===== config.mk =====
export PLATFORM = ihp-sg13g2
export DESIGN_NAME = uart_rx_path
export DESIGN_NICKNAME = d
export VERILOG_FILES = /design/src/rtl/uart_rx_path.sv
export SDC_FILE = /design/constraint.sdc
export NUM_CORES = 1
export LEC_CHECK = 0
export BUFFER_PORTS_ARGS = -buffer_cell sg13g2_buf_4
export CAP_MARGIN = 20
export CORE_AREA = 18 18 174 162
export DETAILED_ROUTE_END_ITERATION = 10
export DIE_AREA = 0 0 192 180
export GPL_TIMING_DRIVEN = 0
export SYNTH_ARGS = -nofsm -noshare
export SYNTH_HDL_FRONTEND = slang
export SYNTH_SLANG_ARGS = --single-unit
export TNS_END_PERCENT = 100

===== constraint.sdc =====
create_clock -name uart_clk -period 1.9 [get_ports uart_clk]
set_clock_uncertainty 0.2 [all_clocks]
set_input_delay 0.38 -clock uart_clk [delete_from_list [all_inputs] [get_ports uart_clk]]
set_output_delay 0.38 -clock uart_clk [all_outputs]
set_load 0.01 [all_outputs]

===== src/rtl/uart_rx_path.sv =====
// 16x-oversampled 8N1 UART receiver feeding a receive FIFO with registered read data.
// Define UART_RX_BREAK_EN to enable break detection on break_det; otherwise it is tied low.
module uart_rx_path #(
  parameter int FIFO_DEPTH = 8,
  parameter int DATA_WIDTH = 8
) (
  input  logic                          uart_clk,
  input  logic                          rst,
  input  logic                          baud_tick,
  input  logic                          rx_serial,
  input  logic                          rd_en,
  output logic [DATA_WIDTH-1:0]         rd_data,
  output logic                          rx_empty,
  output logic                          rx_full,
  output logic [$clog2(FIFO_DEPTH):0]   rx_level,
  output logic                          rx_active,
  output logic                          frame_err,
  output logic                          overrun,
  output logic                          break_det
);
  localparam int AW = $clog2(FIFO_DEPTH);
  localparam int LW = AW + 1;

  typedef enum logic [2:0] {IDLE, START, DATA, STOP, WAIT_HIGH} state_t;

  state_t                state, state_nxt;
  logic [3:0]            tick_cnt, tick_cnt_nxt;
  logic [2:0]            bit_cnt, bit_cnt_nxt;
  logic [DATA_WIDTH-1:0] shreg, shreg_nxt;
  logic                  push, bad_stop;
  logic                  rx_meta_p0, rx_sync_p1;

  logic [DATA_WIDTH-1:0] mem [FIFO_DEPTH];
  logic [AW-1:0]         wr_ptr, rd_ptr;
  logic                  pop, wr;

  // stage p0/p1: line synchronizer, idles high so reset cannot fake a start bit
  always_ff @(posedge uart_clk or posedge rst) begin
    if (rst) begin
      rx_meta_p0 <= 1'b1;
      rx_sync_p1 <= 1'b1;
    end else begin
      rx_meta_p0 <= rx_serial;
      rx_sync_p1 <= rx_meta_p0;
    end
  end

  always_ff @(posedge uart_clk or posedge rst) begin
    if (rst) begin
      state    <= IDLE;
      tick_cnt <= '0;
      bit_cnt  <= '0;
    end else begin
      state    <= state_nxt;
      tick_cnt <= tick_cnt_nxt;
      bit_cnt  <= bit_cnt_nxt;
    end
  end

  always_ff @(posedge uart_clk) begin
    shreg <= shreg_nxt;
  end

  always_comb begin
    state_nxt    = state;
    tick_cnt_nxt = tick_cnt;
    bit_cnt_nxt  = bit_cnt;
    shreg_nxt    = shreg;
    push         = 1'b0;
    bad_stop     = 1'b0;
    if (baud_tick) begin
      case (state)
        IDLE: begin
          if (!rx_sync_p1) begin
            state_nxt    = START;
            tick_cnt_nxt = '0;
          end
        end
        START: begin
          if (tick_cnt == 4'd7) begin
            tick_cnt_nxt = '0;
            bit_cnt_nxt  = '0;
            state_nxt    = rx_sync_p1 ? IDLE : DATA;
          end else begin
            tick_cnt_nxt = tick_cnt + 4'd1;
          end
        end
        DATA: begin
          if (tick_cnt == 4'd15) begin
            tick_cnt_nxt = '0;
            shreg_nxt    = {rx_sync_p1, shreg[DATA_WIDTH-1:1]};
            if (bit_cnt == 3'(DATA_WIDTH - 1))
              state_nxt = STOP;
            else
              bit_cnt_nxt = bit_cnt + 3'd1;
          end else begin
            tick_cnt_nxt = tick_cnt + 4'd1;
          end
        end
        STOP: begin
          if (tick_cnt == 4'd15) begin
            tick_cnt_nxt = '0;
            if (rx_sync_p1) begin
              push      = 1'b1;
              state_nxt = IDLE;
            end else begin
              bad_stop  = 1'b1;
              state_nxt = WAIT_HIGH;
            end
          end else begin
            tick_cnt_nxt = tick_cnt + 4'd1;
          end
        end
        WAIT_HIGH: ;
        default: state_nxt = IDLE;
      endcase
    end
    // a held-low line after a bad stop must not be mistaken for a new start bit
    if (state == WAIT_HIGH && rx_sync_p1)
      state_nxt = IDLE;
  end

  assign rx_active = (state != IDLE);

  always_ff @(posedge uart_clk or posedge rst) begin
    if (rst) begin
      frame_err <= 1'b0;
      overrun   <= 1'b0;
    end else begin
      frame_err <= bad_stop;
      overrun   <= push && rx_full && !pop;
    end
  end

`ifdef UART_RX_BREAK_EN
  always_ff @(posedge uart_clk or posedge rst) begin
    if (rst)
      break_det <= 1'b0;
    else
      break_det <= bad_stop && (shreg == '0);
  end
`else
  assign break_det = 1'b0;
`endif

  assign rx_empty = (rx_level == '0);
  assign rx_full  = (rx_level == LW'(FIFO_DEPTH));
  assign pop      = rd_en && !rx_empty;
  // a pop frees the slot this cycle, so a push into a full FIFO still lands
  assign wr       = push && (!rx_full || pop);

  always_ff @(posedge uart_clk) begin
    if (wr)
      mem[wr_ptr] <= shreg;
  end

  always_ff @(posedge uart_clk or posedge rst) begin
    if (rst) begin
      wr_ptr   <= '0;
      rd_ptr   <= '0;
      rx_level <= '0;
      rd_data  <= '0;
    end else begin
      if (wr)
        wr_ptr <= wr_ptr + AW'(1);
      if (pop) begin
        rd_ptr  <= rd_ptr + AW'(1);
        rd_data <= mem[rd_ptr];
      end
      case ({wr, pop})
        2'b10:   rx_level <= rx_level + LW'(1);
        2'b01:   rx_level <= rx_level - LW'(1);
        default: rx_level <= rx_level;
      endcase
    end
  end

endmodule


===== ihp-sg13g2_excerpts/config.mk =====
# Some lines of ihp-sg13g2/config.mk
# A value set with ?= is a default, which the design's own settings replace.
export DONT_USE_CELLS += \
sg13g2_lgcp_1 \
sg13g2_sighold \
sg13g2_slgcp_1 \
sg13g2_dfrbp_2
export IO_PLACER_V ?= Metal2
export IO_PLACER_H ?= Metal3
export CORE_MARGIN ?= 17.5
export PLACE_DENSITY ?= 0.65
export MIN_ROUTING_LAYER    ?= Metal2
export MAX_ROUTING_LAYER    ?= Metal5

===== ihp-sg13g2_excerpts/tech.lef =====
# Some lines of ihp-sg13g2/lef/sg13g2_tech.lef
LAYER Metal1
  TYPE ROUTING ;
  DIRECTION HORIZONTAL ;
  PITCH 0.42 ;
  WIDTH 0.16 ;
END Metal1
LAYER Metal2
  TYPE ROUTING ;
  DIRECTION VERTICAL ;
  PITCH 0.48 ;
  WIDTH 0.20 ;
END Metal2
LAYER Metal3
  TYPE ROUTING ;
  DIRECTION HORIZONTAL ;
  PITCH 0.42 ;
  WIDTH 0.20 ;
END Metal3
LAYER Metal4
  TYPE ROUTING ;
  DIRECTION VERTICAL ;
  PITCH 0.48 ;
  WIDTH 0.20 ;
END Metal4
LAYER Metal5
  TYPE ROUTING ;
  DIRECTION HORIZONTAL ;
  PITCH 0.42 ;
  WIDTH 0.20 ;
END Metal5
# Some lines of ihp-sg13g2/lef/sg13g2_stdcell.lef
SITE CoreSite
  CLASS CORE ;
  SIZE 0.48 BY 3.78 ;
END CoreSite

===== ihp-sg13g2_excerpts/setRC.tcl =====
# Some lines of ihp-sg13g2/setRC.tcl
# Resistance in kohm and capacitance in pF, per um of wire. Final timing uses extracted values instead.
set_layer_rc -layer Metal2 -resistance 2.53519E-03 -capacitance 1.69121E-04
set_layer_rc -layer Metal3 -resistance 1.54329E-03 -capacitance 1.82832E-04
set_layer_rc -layer Metal4 -resistance 6.31424E-04 -capacitance 1.66454E-04
set_layer_rc -layer Metal5 -resistance 6.84051E-04 -capacitance 8.57431E-05
set_wire_rc -signal -resistance 2.07259E-03 -capacitance 1.73072E-04
set_wire_rc -clock -resistance 2.48603E-03 -capacitance 1.44812E-04

===== ihp-sg13g2_excerpts/cells.lib =====
/* An excerpt, not the whole library; the values are those that the flow read. It holds, for a
   selection of cell families, the type with the most instances after synthesis of the first run.
   Some cells of the worst setup path after synthesis of the first run are included. Some of that
   path's arcs have their delay table, with only the index points near the path's slews and loads.
   Of an arc's conditions, only those that set its delay on the path are kept. Everything else is
   left out. */
/* ihp-sg13g2/lib/sg13g2_stdcell_typ_1p20V_25C.lib */
library (sg13g2_stdcell_typ_1p20V_25C) {
  delay_model : table_lookup;
  capacitive_load_unit (1,pf);
  leakage_power_unit : "1pW";
  time_unit : "1ns";
  voltage_unit : "1V";
  nom_temperature : 25;
  nom_voltage : 1.2;
  operating_conditions (sg13g2_stdcell_typ_1p20V_25C) {
    process : 1;
    temperature : 25;
    voltage : 1.2;
  }
  lu_table_template (TIMING_DELAY_7x7ds1) {
    variable_1 : input_net_transition;
    variable_2 : total_output_net_capacitance;
  }
  cell (sg13g2_buf_8) {
    area : 23.5872;
    pin (X) {
      direction : "output";
      function : "A";
      max_capacitance : 2.4;
      timing () {
        related_pin : "A";
        timing_sense : positive_unate;
        timing_type : combinational;
        cell_rise (TIMING_DELAY_7x7ds1) {
          index_1 ("0.0186, 0.0966, 0.174, 0.3294");
          index_2 ("0.001, 0.1872");
          values ( \
            "0.0558704, 0.128711", \
            "0.0936785, 0.167695", \
            "0.118276, 0.194256", \
            "0.153844, 0.234287" \
          );
        }
      }
    }
    pin (A) {
      direction : "input";
      capacitance : 0.00856578;
    }
  }
  cell (sg13g2_dfrbpq_1) {
    area : 48.9888;
    cell_leakage_power : 510.516;
    pin (Q) {
      direction : "output";
      function : "IQ";
      max_capacitance : 0.3;
    }
    pin (CLK) {
      direction : "input";
      capacitance : 0.00276968;
    }
    pin (D) {
      direction : "input";
      capacitance : 0.00141962;
    }
    pin (RESET_B) {
      direction : "input";
      capacitance : 0.00508666;
    }
    ff (IQ,IQN) {
      clear : "RESET_B'";
      clocked_on : "CLK";
      next_state : "D";
    }
  }
  cell (sg13g2_mux2_1) {
    area : 18.144;
    cell_leakage_power : 246.339;
    pin (X) {
      direction : "output";
      function : "(!S*A0)+(S*A1)";
      max_capacitance : 0.3;
      timing () {
        related_pin : "S";
        timing_sense : negative_unate;
        timing_type : combinational;
        when : "(A0 * !A1)";
        cell_fall (TIMING_DELAY_7x7ds1) {
          index_1 ("0.0186, 0.0966");
          index_2 ("0.001, 0.0234");
          values ( \
            "0.138607, 0.204684", \
            "0.171992, 0.237997" \
          );
        }
      }
    }
    pin (A0) {
      direction : "input";
      capacitance : 0.00278055;
    }
    pin (A1) {
      direction : "input";
      capacitance : 0.00288461;
    }
    pin (S) {
      direction : "input";
      capacitance : 0.00505031;
    }
  }
  cell (sg13g2_nand2_1) {
    area : 7.2576;
    cell_leakage_power : 81.2456;
    pin (Y) {
      direction : "output";
      function : "!(A*B)";
      max_capacitance : 0.3;
    }
    pin (A) {
      direction : "input";
      capacitance : 0.00288593;
    }
    pin (B) {
      direction : "input";
      capacitance : 0.00297812;
    }
  }
  cell (sg13g2_nand3_1) {
    area : 9.072;
    pin (Y) {
      direction : "output";
      function : "!(A*B*C)";
      max_capacitance : 0.3;
      timing () {
        related_pin : "B";
        timing_sense : negative_unate;
        timing_type : combinational;
        cell_fall (TIMING_DELAY_7x7ds1) {
          index_1 ("0.0186, 0.0966, 0.174");
          index_2 ("0.001, 0.0234");
          values ( \
            "0.0533148, 0.188643", \
            "0.0793009, 0.223065", \
            "0.0964369, 0.254611" \
          );
        }
      }
    }
    pin (A) {
      direction : "input";
      capacitance : 0.00287977;
    }
    pin (B) {
      direction : "input";
      capacitance : 0.00300949;
    }
    pin (C) {
      direction : "input";
      capacitance : 0.00297917;
    }
  }
  cell (sg13g2_nor3_2) {
    area : 16.3296;
    pin (Y) {
      direction : "output";
      function : "!(A+B+C)";
      max_capacitance : 0.6;
      timing () {
        related_pin : "C";
        timing_sense : negative_unate;
        timing_type : combinational;
        cell_rise (TIMING_DELAY_7x7ds1) {
          index_1 ("0.0186, 0.0966, 0.174");
          index_2 ("0.001, 0.0468, 0.078");
          values ( \
            "0.0462979, 0.253526, 0.390759", \
            "0.0695274, 0.282839, 0.420789", \
            "0.0837911, 0.313448, 0.451341" \
          );
        }
      }
    }
    pin (A) {
      direction : "input";
      capacitance : 0.00575969;
    }
    pin (B) {
      direction : "input";
      capacitance : 0.0057518;
    }
    pin (C) {
      direction : "input";
      capacitance : 0.00557185;
    }
  }
  cell (sg13g2_o21ai_1) {
    area : 9.072;
    cell_leakage_power : 126.64;
    pin (Y) {
      direction : "output";
      function : "!((A1+A2)*B1)";
      max_capacitance : 0.3;
    }
    pin (A1) {
      direction : "input";
      capacitance : 0.00337155;
    }
    pin (A2) {
      direction : "input";
      capacitance : 0.0033406;
    }
    pin (B1) {
      direction : "input";
      capacitance : 0.00320963;
    }
  }
}

---- The excerpt's cells in the synthesized netlist of the first run ----
cells by type
  cell              count  area (um^2)
  dfrbpq_1          104    5094.8
  mux2_1            73     1324.5
  nand2_1           24     174.2
  o21ai_1           22     199.6
  buf_8             8      188.7
  nand3_1           6      54.4
  nor3_2            3      49.0
  other types (27)  175    2202.6
  total             415    9287.8

---- Slew, load and delay along the worst setup path after synthesis of the first run ----
No wires, ideal clock.
launch
  path kind ............................... in2reg
  input arrival ........................... 0.3800 ns
arc by arc
  cell     timing arc  edge in and out  input slew (ns)  load (pF)  cell delay (ns)
  buf_4    A to X      rise to rise     0.0000           0.0212     0.0773
  and2_1   B to X      rise to rise     0.0376           0.0062     0.0946
  nand3_1  B to Y      rise to fall     0.0398           0.0156     0.1498
  or4_2    D to X      fall to fall     0.1515           0.0104     0.2534
  nor3_2   C to Y      fall to rise     0.0653           0.0087     0.0957
  buf_8    A to X      rise to rise     0.0968           0.0408     0.1095
  mux2_1   S to X      rise to fall     0.0368           0.0014     0.1477
end of the path
  arrival ................................. 1.3080 ns
  data required time ...................... 1.5782 ns
  setup slack ............................. 0.2702 ns

==> out/metrics.csv, run 1 <==
stage,metric,value,unit
sta,worst_slew_pin_slew,0.3347,ns
placement,globalplace.congestion,0.4689,
yosys,synth_area,9288,µm²
worst_setup_path,cp_slowest_cell,mux4_1,
floorplanning,rows,37,
yosys,ys_types,34,
routing,route.detailed.drc,0,
routing,wl_per_cell,26.25,µm
yosys,syn_avg_cell_area,22.38,µm²
yosys,synthCells,415,
cells_and_area,fin_nets,562,
power_and_ir_drop,power.internal,5106,µW
cells_and_area,multiInputGateArea,3520,µm²
routing,vias,3297,
placement,pre_cts_ws,-0.08606,ns
sta,final-setup-viol-count,0,
routing,dr.pass1.iters,4,
cts,htree_num_levels,4,
sta,hold_slack,0.08111,ns
sta,drv_fanout,1,
routing,first_iter_violations,137,
power_and_ir_drop,cellLeakagePower,0.7380,µW
worst_setup_path,critPathLaunchType,register,
floorplanning,taps,0,
cts,cts_inserted_buffers,17,
placement,place_area,10290,µm²
worst_setup_path,cp.required,1.88,ns
power_and_ir_drop,power-per-cell-area,569.0,nW/µm²
cts,cts_root_buffer,buf_8,
worst_setup_path,critPathMostFrequentCell,buf_2,
power_and_ir_drop,clkPwrFrac,30.1,%
power_and_ir_drop,pwr-share-comb,19.9,%
yosys,yosys_most_used_dff,dfrbpq_1,
yosys,synth_seq_cells,104,
yosys,synth_area_leaders,"dfrbpq_1, mux2_1, mux4_1, buf_4, o21ai_1",
sta,min_period,1.804,ns
sta,finalHoldViolCount,0,
yosys,synth_area_leader_cell,dfrbpq_1,
placement,dp_hpwl,10.95,mm
cells_and_area,syn2layout_area_growth,20.14,%
hold_path,holdCritPathClass,register to register,
sta,rsz0062_at_grt,no,
routing,viasPerCell,5.856,
global_route,grt_first_pass_wirelength,23.26,mm
yosys,yosysWarnings,1,
flow_run,maxCapViolCount,0,
placement,io_buffer_count,19,
power_and_ir_drop,switching_share,19.58,%
yosys,synthTopCellsByCount,"dfrbpq_1, mux2_1, nand2_1",
sta,fin_crit_sh,94.94,%
cts,cts_tree,done,
worst_setup_path,end_kind,register,
cts,clockBufferDepth,2,
sta,fin_ws,0.09613,ns
worst_setup_path,critPathArrivalTime,1.78,ns
global_route,track_usage,5.956,%
cts,clk_pin_slew,0.03,ns
cells_and_area,drive_gt1_share,14.21,%
power_and_ir_drop,switching_power,1243,µW
cts,clock_latency,0.29,ns
floorplanning,ios,23,
routing,totalWireLength,14.78,mm
floorplanning,initial_utilization,42.70,%
worst_setup_path,slowest_delay,0.31,ns
worst_setup_path,path_max_fanout,8,
floorplanning,die_y,180,µm
worst_setup_path,critPathKind,register to register,
sta,slew_headroom,86.65,%
cells_and_area,insertedDiodeCount,0,
cells_and_area,final_area,11160,µm²
floorplanning,core_area,21750,µm²
routing,antenna_left,0,
global_route,overflow,0,
yosys,synth_most_common_cell,dfrbpq_1,
worst_setup_path,cp_cell_sequence,"buf_2, buf_2, buf_2, buf_1, mux4_1, a21oi_1, o21ai_1",
global_route,grt_pass1_vias,3435,
sta,drv_slew,0,
status,outcome,"complete, but fails checks",
hold_path,holdPathStages,2,
yosys,ys_seq_area_share,54.85,%
power_and_ir_drop,peakVddDrop,0.003783,V
cells_and_area,area.sequential,5095,µm²
cts,numClockSinks,104,
power_and_ir_drop,seqPwrFrac,49.9,%
yosys,synth_top_area_share,54.85,%
worst_setup_path,r2r_cells,7,
global_route,antenna_found_initial,0,
status,violations,max-fanout violations,
cells_and_area,fill_cells,1171,
sta,max_freq,554.4,MHz
floorplanning,die-area,34560,µm²
floorplanning,die_w,192,µm
global_route,grt_max_degree,17,
## timing repair
action / CTS / global route
setup buffers: 0 / 2
endpoints found under the hold margin: 2 / 0
pin swaps: 0 / 1
endpoints found under the setup margin: 5 / 47
resized for setup: 1 / 3
hold buffers: 2 / 0
## layout make-up
cell class | instances | area share, %
Sequential cell | 104 | 45.66
Multi-Input combinational cell | 249 | 31.54
Tie cell | 73 | 4.748
Timing Repair Buffer | 52 | 4.878
Inverter | 14 | 0.6829
Clock buffer | 17 | 6.715
Buffer | 46 | 5.382
Clock inverter | 8 | 0.3902
## per-layer routing
metal / GRT usage (%) / routed length, µm / up-vias
Metal3: 9.790 / 6486 / 38
Metal1: - / - / 1773
Metal4: 0 / 184 / 0
Metal2: 14.46 / 8106 / 1486
Metal5: 0 / 0 / -
## placed cells by master, fill, tap and decap left out, drive strengths merged, types with 6 or more instances in the layout
| master | netlist | routed |
|---|---|---|
| a21o | 6 | 6 |
| a21oi | 16 | 16 |
| buf | 46 | 113 |
| dfrbpq | 104 | 104 |
| inv | 14 | 22 |
| mux2 | 73 | 73 |
| mux4 | 16 | 16 |
| nand2 | 24 | 24 |
| nand2b | 9 | 9 |
| nand3 | 6 | 6 |
| nor2 | 13 | 13 |
| nor2b | 12 | 12 |
| nor3 | 16 | 16 |
| nor4 | 8 | 8 |
| o21ai | 22 | 22 |
| tiehi | 1 | 72 |
| xnor2 | 7 | 7 |
## power by group through the flow
stage,clock network (µW),registers [µW],logic (µW)
4_1_cts,1950,3170,1260
6_report,1910,3170,1270
3_5_place_dp,0,3200,1260
2_1_floorplan,0,3200,957
5_1_grt,2020,3180,1370
3_3_place_gp,0,3200,1180
## state kept, by name, summed over array words and instances (netlist names)
name / flops
mem: 64
rd_data: 8
shreg: 8
rx_level: 4
tick_cnt: 4
bit_cnt: 3
rd_ptr: 3
state: 3
wr_ptr: 3
frame_err: 1
overrun: 1
rx_meta_p0: 1
rx_sync_p1: 1
## logic make-up after synthesis
family	share of synthesized area [%]
AND/OR/NAND/NOR	10.71
flip-flops	54.85
multiplexers	20.82
buffers and inverters	7.287
AO/OA/AOI/OAI	4.922
XOR/XNOR	1.250
other	0.1563
## stage by stage
step           utilization [%]  total power [µW]  TNS [ns]  cells
6_report                 51.30              6349         0    563
5_1_grt                  51.30              6571         0    563
4_1_cts                  51.11              6376         0    561
3_5_place_dp             47.31              4454   -0.3416    534
3_3_place_gp             46.34              4375         0    505
2_1_floorplan                -              4154         0    486
## path summary, 6_finish.rpt
check                            from         end  slack (ns)
min in group asynchronous         rst  rd_data[3]        0.28
setup / recovery            rd_ptr[0]  rd_data[3]         0.1
max in group asynchronous         rst   frame_err        0.76
hold / removal             rd_data[1]  rd_data[1]        0.08
hold reg to reg            rd_data[1]  rd_data[1]        0.08
setup reg to reg            rd_ptr[0]  rd_data[3]         0.1
## critical path, delay by kind of cell, from the launching register on
kind,cells,cell delay (ns)
buffers and inverters,4,0.83
muxes,1,0.31
AOI/OAI and AO/OA,2,0.19
DFF,1,0.17
(Power assumes the default switching activity.)
==> inputs of run 2 (changes only) <==
CTS_BUF_LIST = sg13g2_buf_4   (was not set)
==> out/metrics.csv, run 2 (synthesis gave the netlist of run 1 again) <==
stage,metric,value,unit
status,outcome,"complete, but fails checks",
worst_setup_path,startpoint,state[1],
sta,final-setup-viol-count,0,
cells_and_area,layout_commonest_cell,dfrbpq_1,
status,violations,max-fanout violations,
routing,route.detailed.drc,0,
sta,rsz0062_at_grt,no,
floorplanning,ios,23,
worst_setup_path,end_kind,register,
cells_and_area,fin_nets,561,
cells_and_area,post-route-util,48.92,%
sta,finalHoldViolCount,0,
power_and_ir_drop,peakVddDrop,0.006564,V
cts,htree_num_levels,4,
power_and_ir_drop,power-per-cell-area,491.7,nW/µm²
routing,first_iter_violations,165,
floorplanning,core_area,21750,µm²
cts,cts_inserted_buffers,17,
cts,clockBufferDepth,2,
worst_setup_path,rr_startpoint,state[1],
global_route,track_usage,5.948,%
sta,min_period,1.772,ns
hold_path,holdCritPathClass,register to register,
floorplanning,rows,37,
floorplanning,die-area,34560,µm²
routing,dr.pass1.iters,4,
cts,clock_latency,0.30,ns
sta,slew_headroom,88.35,%
cells_and_area,reg_top3,"mem x64, rd_data x8, shreg x8",
routing,antenna_left,0,
worst_setup_path,cp.required,1.88,ns
cts,clk_pin_slew,0.05,ns
floorplanning,initial_utilization,42.70,%
global_route,grt_util_metal4,0,%
flow_run,maxCapViolCount,0,
global_route,grt_pass1_vias,3426,
worst_setup_path,critPathArrivalTime,1.75,ns
worst_setup_path,path_max_fanout,8,
power_and_ir_drop,cellLeakagePower,0.7506,µW
global_route,overflow,0,
cells_and_area,regMostFlops,mem,
hold_path,min_from,rx_meta_p0,
sta,max_freq,564.3,MHz
sta,fin_crit_sh,93.26,%
placement,dp_hpwl,10.95,mm
worst_setup_path,critPathLaunchType,register,
global_route,grt_busiest_layer,Metal2,
sta,drv_fanout,1,
routing,viasPerCell,5.863,
cts,cts_root_buffer,buf_4,
sta,worst_slew_pin_slew,0.2922,ns
sta,drv_slew,0,
worst_setup_path,critPathKind,register to register,
global_route,antenna_found_initial,0,
floorplanning,taps,0,
cells_and_area,final_cell_mix,"dfrbpq_1, mux2_1, tiehi",
routing,wl_per_cell,26.25,µm
worst_setup_path,worst-r2r-setup-slack,0.13,ns
routing,totalWireLength,14.75,mm
floorplanning,die_y,180,µm
placement,io_buffer_count,19,
cells_and_area,largest_reg_flops,64,
placement,globalplace.congestion,0.4689,
cells_and_area,insertedDiodeCount,0,
sta,tns,0,ns
global_route,grt_max_degree,17,
global_route,gr-usage-metal2,14.41,%
sta,hold_slack,0.000003331,ns
routing,vias,3295,
global_route,use_metal3,9.800,%
cells_and_area,syn2layout_area_growth,14.57,%
global_route,grt_first_pass_wirelength,23.21,mm
floorplanning,die_w,192,µm
cts,cts_tree,done,
cts,numClockSinks,104,
cells_and_area,drive_gt1_share,14.41,%
==> run 2: cell type report <==
type	count	area, µm²
multi-input cells	249	3520
tie cells	73	529.8
clock inverters	8	43.55
repair buffers	51	529.8
flip-flops and latches	104	5095
inverters	14	76.20
clock buffers	17	246.8
fillers	1225	11110
plain buffers	46	600.6
==> run 2: metrics by stage <==
step | power [µW] | setup WS [ns] | instance area, µm² | instances
floorplan | 4154 | 0.2702 | 9803 | 486
global placement | 4375 | 0.1222 | 10080 | 505
detailed placement | 4454 | -0.08606 | 10290 | 534
CTS | 5256 | 0.004925 | 10600 | 560
global route | 5447 | 0.003303 | 10640 | 562
finish | 5232 | 0.1280 | 10640 | 562
==> run 2: routing by layer <==
layer | routed length, µm | share of wire, % | vias up
Metal5 | 0 | 0 | -
Metal4 | 249 | 1.7 | 0
Metal3 | 6436 | 44 | 62
Metal2 | 8066 | 55 | 1467
Metal1 | - | - | 1766
==> run 2: repair_timing <==
action                                  CTS  global route
pin swaps                                 0             1
endpoints found under the setup margin    5            56
setup buffers                             0             2
gates resized for setup                   1             4
hold buffers                              1             0
hold endpoints to repair                  1             0
==> run 2: worst max-delay path: stages (launching register included) <==
cell and delay (ns):
dfrbpq_1 0.20, buf_8 0.07, buf_1 0.16, nor2b_1 0.19, nand3_1 0.10, buf_4 0.11, or4_2 0.23, nor2_1 0.07
buf_4 0.15, mux2_1 0.17
==> run 2: power by group <==
part	switching [µW]	internal [µW]	total, µW
registers	36.7	3120	3150
logic	566	700	1270
clock network	473	340	814
total	1080	4160	5230
==> run 2: worst paths after layout <==
check	end	depth (start not counted)
worst max-delay path	mem[7][7]	9
worst min-delay path	rx_sync_p1	0
worst max register to register	mem[7][7]	9
worst min register to register	rx_sync_p1	0
max in group asynchronous	frame_err	5
min in group asynchronous	wr_ptr[0]	3
==> inputs of run 3 (changes only) <==
PLACE_DENSITY = 0.57   (was not set)
==> out/metrics.csv, run 3 (synthesis gave the netlist of run 1 again) <==
stage,metric,value,unit
routing,wl_metal4,156,µm
cts,clock_latency,0.30,ns
routing,route.metal3.wl,7.239,mm
status,violations,max-fanout violations,
worst_setup_path,critPathLaunchType,register,
floorplanning,rows,37,
global_route,grt_max_degree,17,
cells_and_area,fin_nets,560,
floorplanning,die_w,192,µm
routing,totalWireLength,15.04,mm
global_route,grt_pass1_vias,3623,
cts,cts_tree,done,
cells_and_area,largest_reg_flops,64,
cts,clockBufferDepth,2,
hold_path,holdCritPathClass,register to register,
floorplanning,core_area,21750,µm²
sta,slew_headroom,87.25,%
worst_setup_path,startpoint,state[1],
floorplanning,ios,23,
worst_setup_path,critPathKind,register to register,
cts,cts_root_buffer,buf_4,
cells_and_area,fill_cells,1237,
floorplanning,taps,0,
placement,io_buffer_count,19,
cts,htree_num_levels,4,
power_and_ir_drop,cellLeakagePower,0.7504,µW
floorplanning,die_y,180,µm
power_and_ir_drop,peakVddDrop,0.003190,V
global_route,grt_first_pass_wirelength,23.96,mm
routing,wl_per_cell,26.80,µm
hold_path,min_from,rx_meta_p0,
sta,hold_slack,0.001204,ns
sta,worst_slew_pin_slew,0.3196,ns
worst_setup_path,cp_cell_sequence,"buf_8, buf_1, nor2b_1, nand3_1, buf_4, or4_2, nor2_1, buf_4, mux2_1",
cts,clk_pin_slew,0.05,ns
worst_setup_path,crit_family,simple AND/OR/NAND/NOR gates,
sta,drv_slew,0,
sta,tns,0,ns
worst_setup_path,critPathArrivalTime,1.81,ns
status,outcome,"complete, but fails checks",
placement,pre_cts_ws,-0.07523,ns
power_and_ir_drop,power,5230,µW
cells_and_area,layout_commonest_cell,dfrbpq_1,
sta,drv_fanout,1,
routing,metal2_length,7.640,mm
placement,globalplace.congestion,0.4474,
worst_setup_path,critPathBufInv,4,
cells_and_area,insertedDiodeCount,0,
sta,fin_ws,0.06995,ns
routing,viasPerCell,5.752,
worst_setup_path,slowest_delay,0.22,ns
flow_run,maxCapViolCount,0,
cells_and_area,drive_gt1_share,14.26,%
cts,cts_inserted_buffers,17,
floorplanning,initial_utilization,42.70,%
global_route,overflow,0,
worst_setup_path,rr_startpoint,state[1],
cells_and_area,syn2layout_area_growth,14.48,%
floorplanning,die-area,34560,µm²
placement,dp_hpwl,11.24,mm
worst_setup_path,path_max_fanout,8,
routing,antenna_left,0,
global_route,antenna_found_initial,0,
routing,first_iter_violations,95,
routing,route.detailed.drc,0,
global_route,track_usage,6.091,%
sta,fin_crit_sh,96.32,%
cells_and_area,final_cell_mix,"dfrbpq_1, mux2_1, tiehi",
worst_setup_path,end_kind,register,
cts,numClockSinks,104,
sta,final-setup-viol-count,0,
sta,min_period,1.830,ns
cells_and_area,regMostFlops,mem,
sta,max_freq,546.4,MHz
cells_and_area,reg_top3,"mem x64, rd_data x8, shreg x8",
routing,vias,3227,
routing,dr.pass1.iters,4,
worst_setup_path,critPathMostFrequentCell,buf_4,
worst_setup_path,cp_slowest_cell,nor2b_1,
sta,finalHoldViolCount,0,
power_and_ir_drop,power-per-cell-area,491.9,nW/µm²
worst_setup_path,cp.required,1.88,ns
[run 3: changes by cell type in the layout (fill, tap and decap cells not counted)]
cell / change
buf_2: -1
[run 3: path summary, 6_finish.rpt]
path / slack [ns] / endpoint / cells after the start
max in group asynchronous: 0.66 / rd_data[1] / 5
hold reg to reg: 0.001 / rx_sync_p1 / 0
setup reg to reg: 0.07 / mem[7][6] / 9
min in group asynchronous: 0.34 / tick_cnt[0] / 3
hold / removal: 0.001 / rx_sync_p1 / 0
setup / recovery: 0.07 / mem[7][6] / 9
[run 3: area by class of cell]
cell class	instances	area [µm²]	area share, %
sequential	104	5095	47.92
multi-input combinational	249	3520	33.11
buffer	46	600.6	5.648
tie	73	529.8	4.983
timing repair buffer	50	520.7	4.898
clock buffer	17	246.8	2.321
inverter	14	76.20	0.7167
clock inverter	8	43.55	0.4096
[run 3: per-stage QoR]
step / std cells / cell area, µm² / util (%)
after floorplan: 486 / 9803 / -
after global placement: 505 / 10080 / 46.34
after detailed placement: 533 / 10280 / 47.27
after CTS: 559 / 10590 / 48.69
after global routing: 561 / 10630 / 48.88
final: 561 / 10630 / 48.88
[run 3: power by group]
group          switching (µW)  internal [µW]
Clock                     483            341
Sequential               38.8           3110
Combinational             554            698
[run 3: what timing repair did]
action	in CTS	in global routing
hold endpoints to repair	1	0
setup buffers	0	2
pin swaps	0	1
hold buffers	1	0
gates resized for setup	1	3
setup endpoints to repair	5	62
[run 3: worst register-to-register path, stage by stage (launching register included)]
cell	delay [ns]
dfrbpq_1	0.20
buf_8	0.07
buf_1	0.16
nor2b_1	0.22
nand3_1	0.12
buf_4	0.12
or4_2	0.23
nor2_1	0.07
buf_4	0.16
mux2_1	0.18
[run 3: layer usage]
layer	part of all wire [%]	track usage (%)	vias up
Metal2	51	13.63	1445
Metal1	-	-	1761
Metal3	48	10.94	21
Metal5	0	0	-
Metal4	1.0	0	0
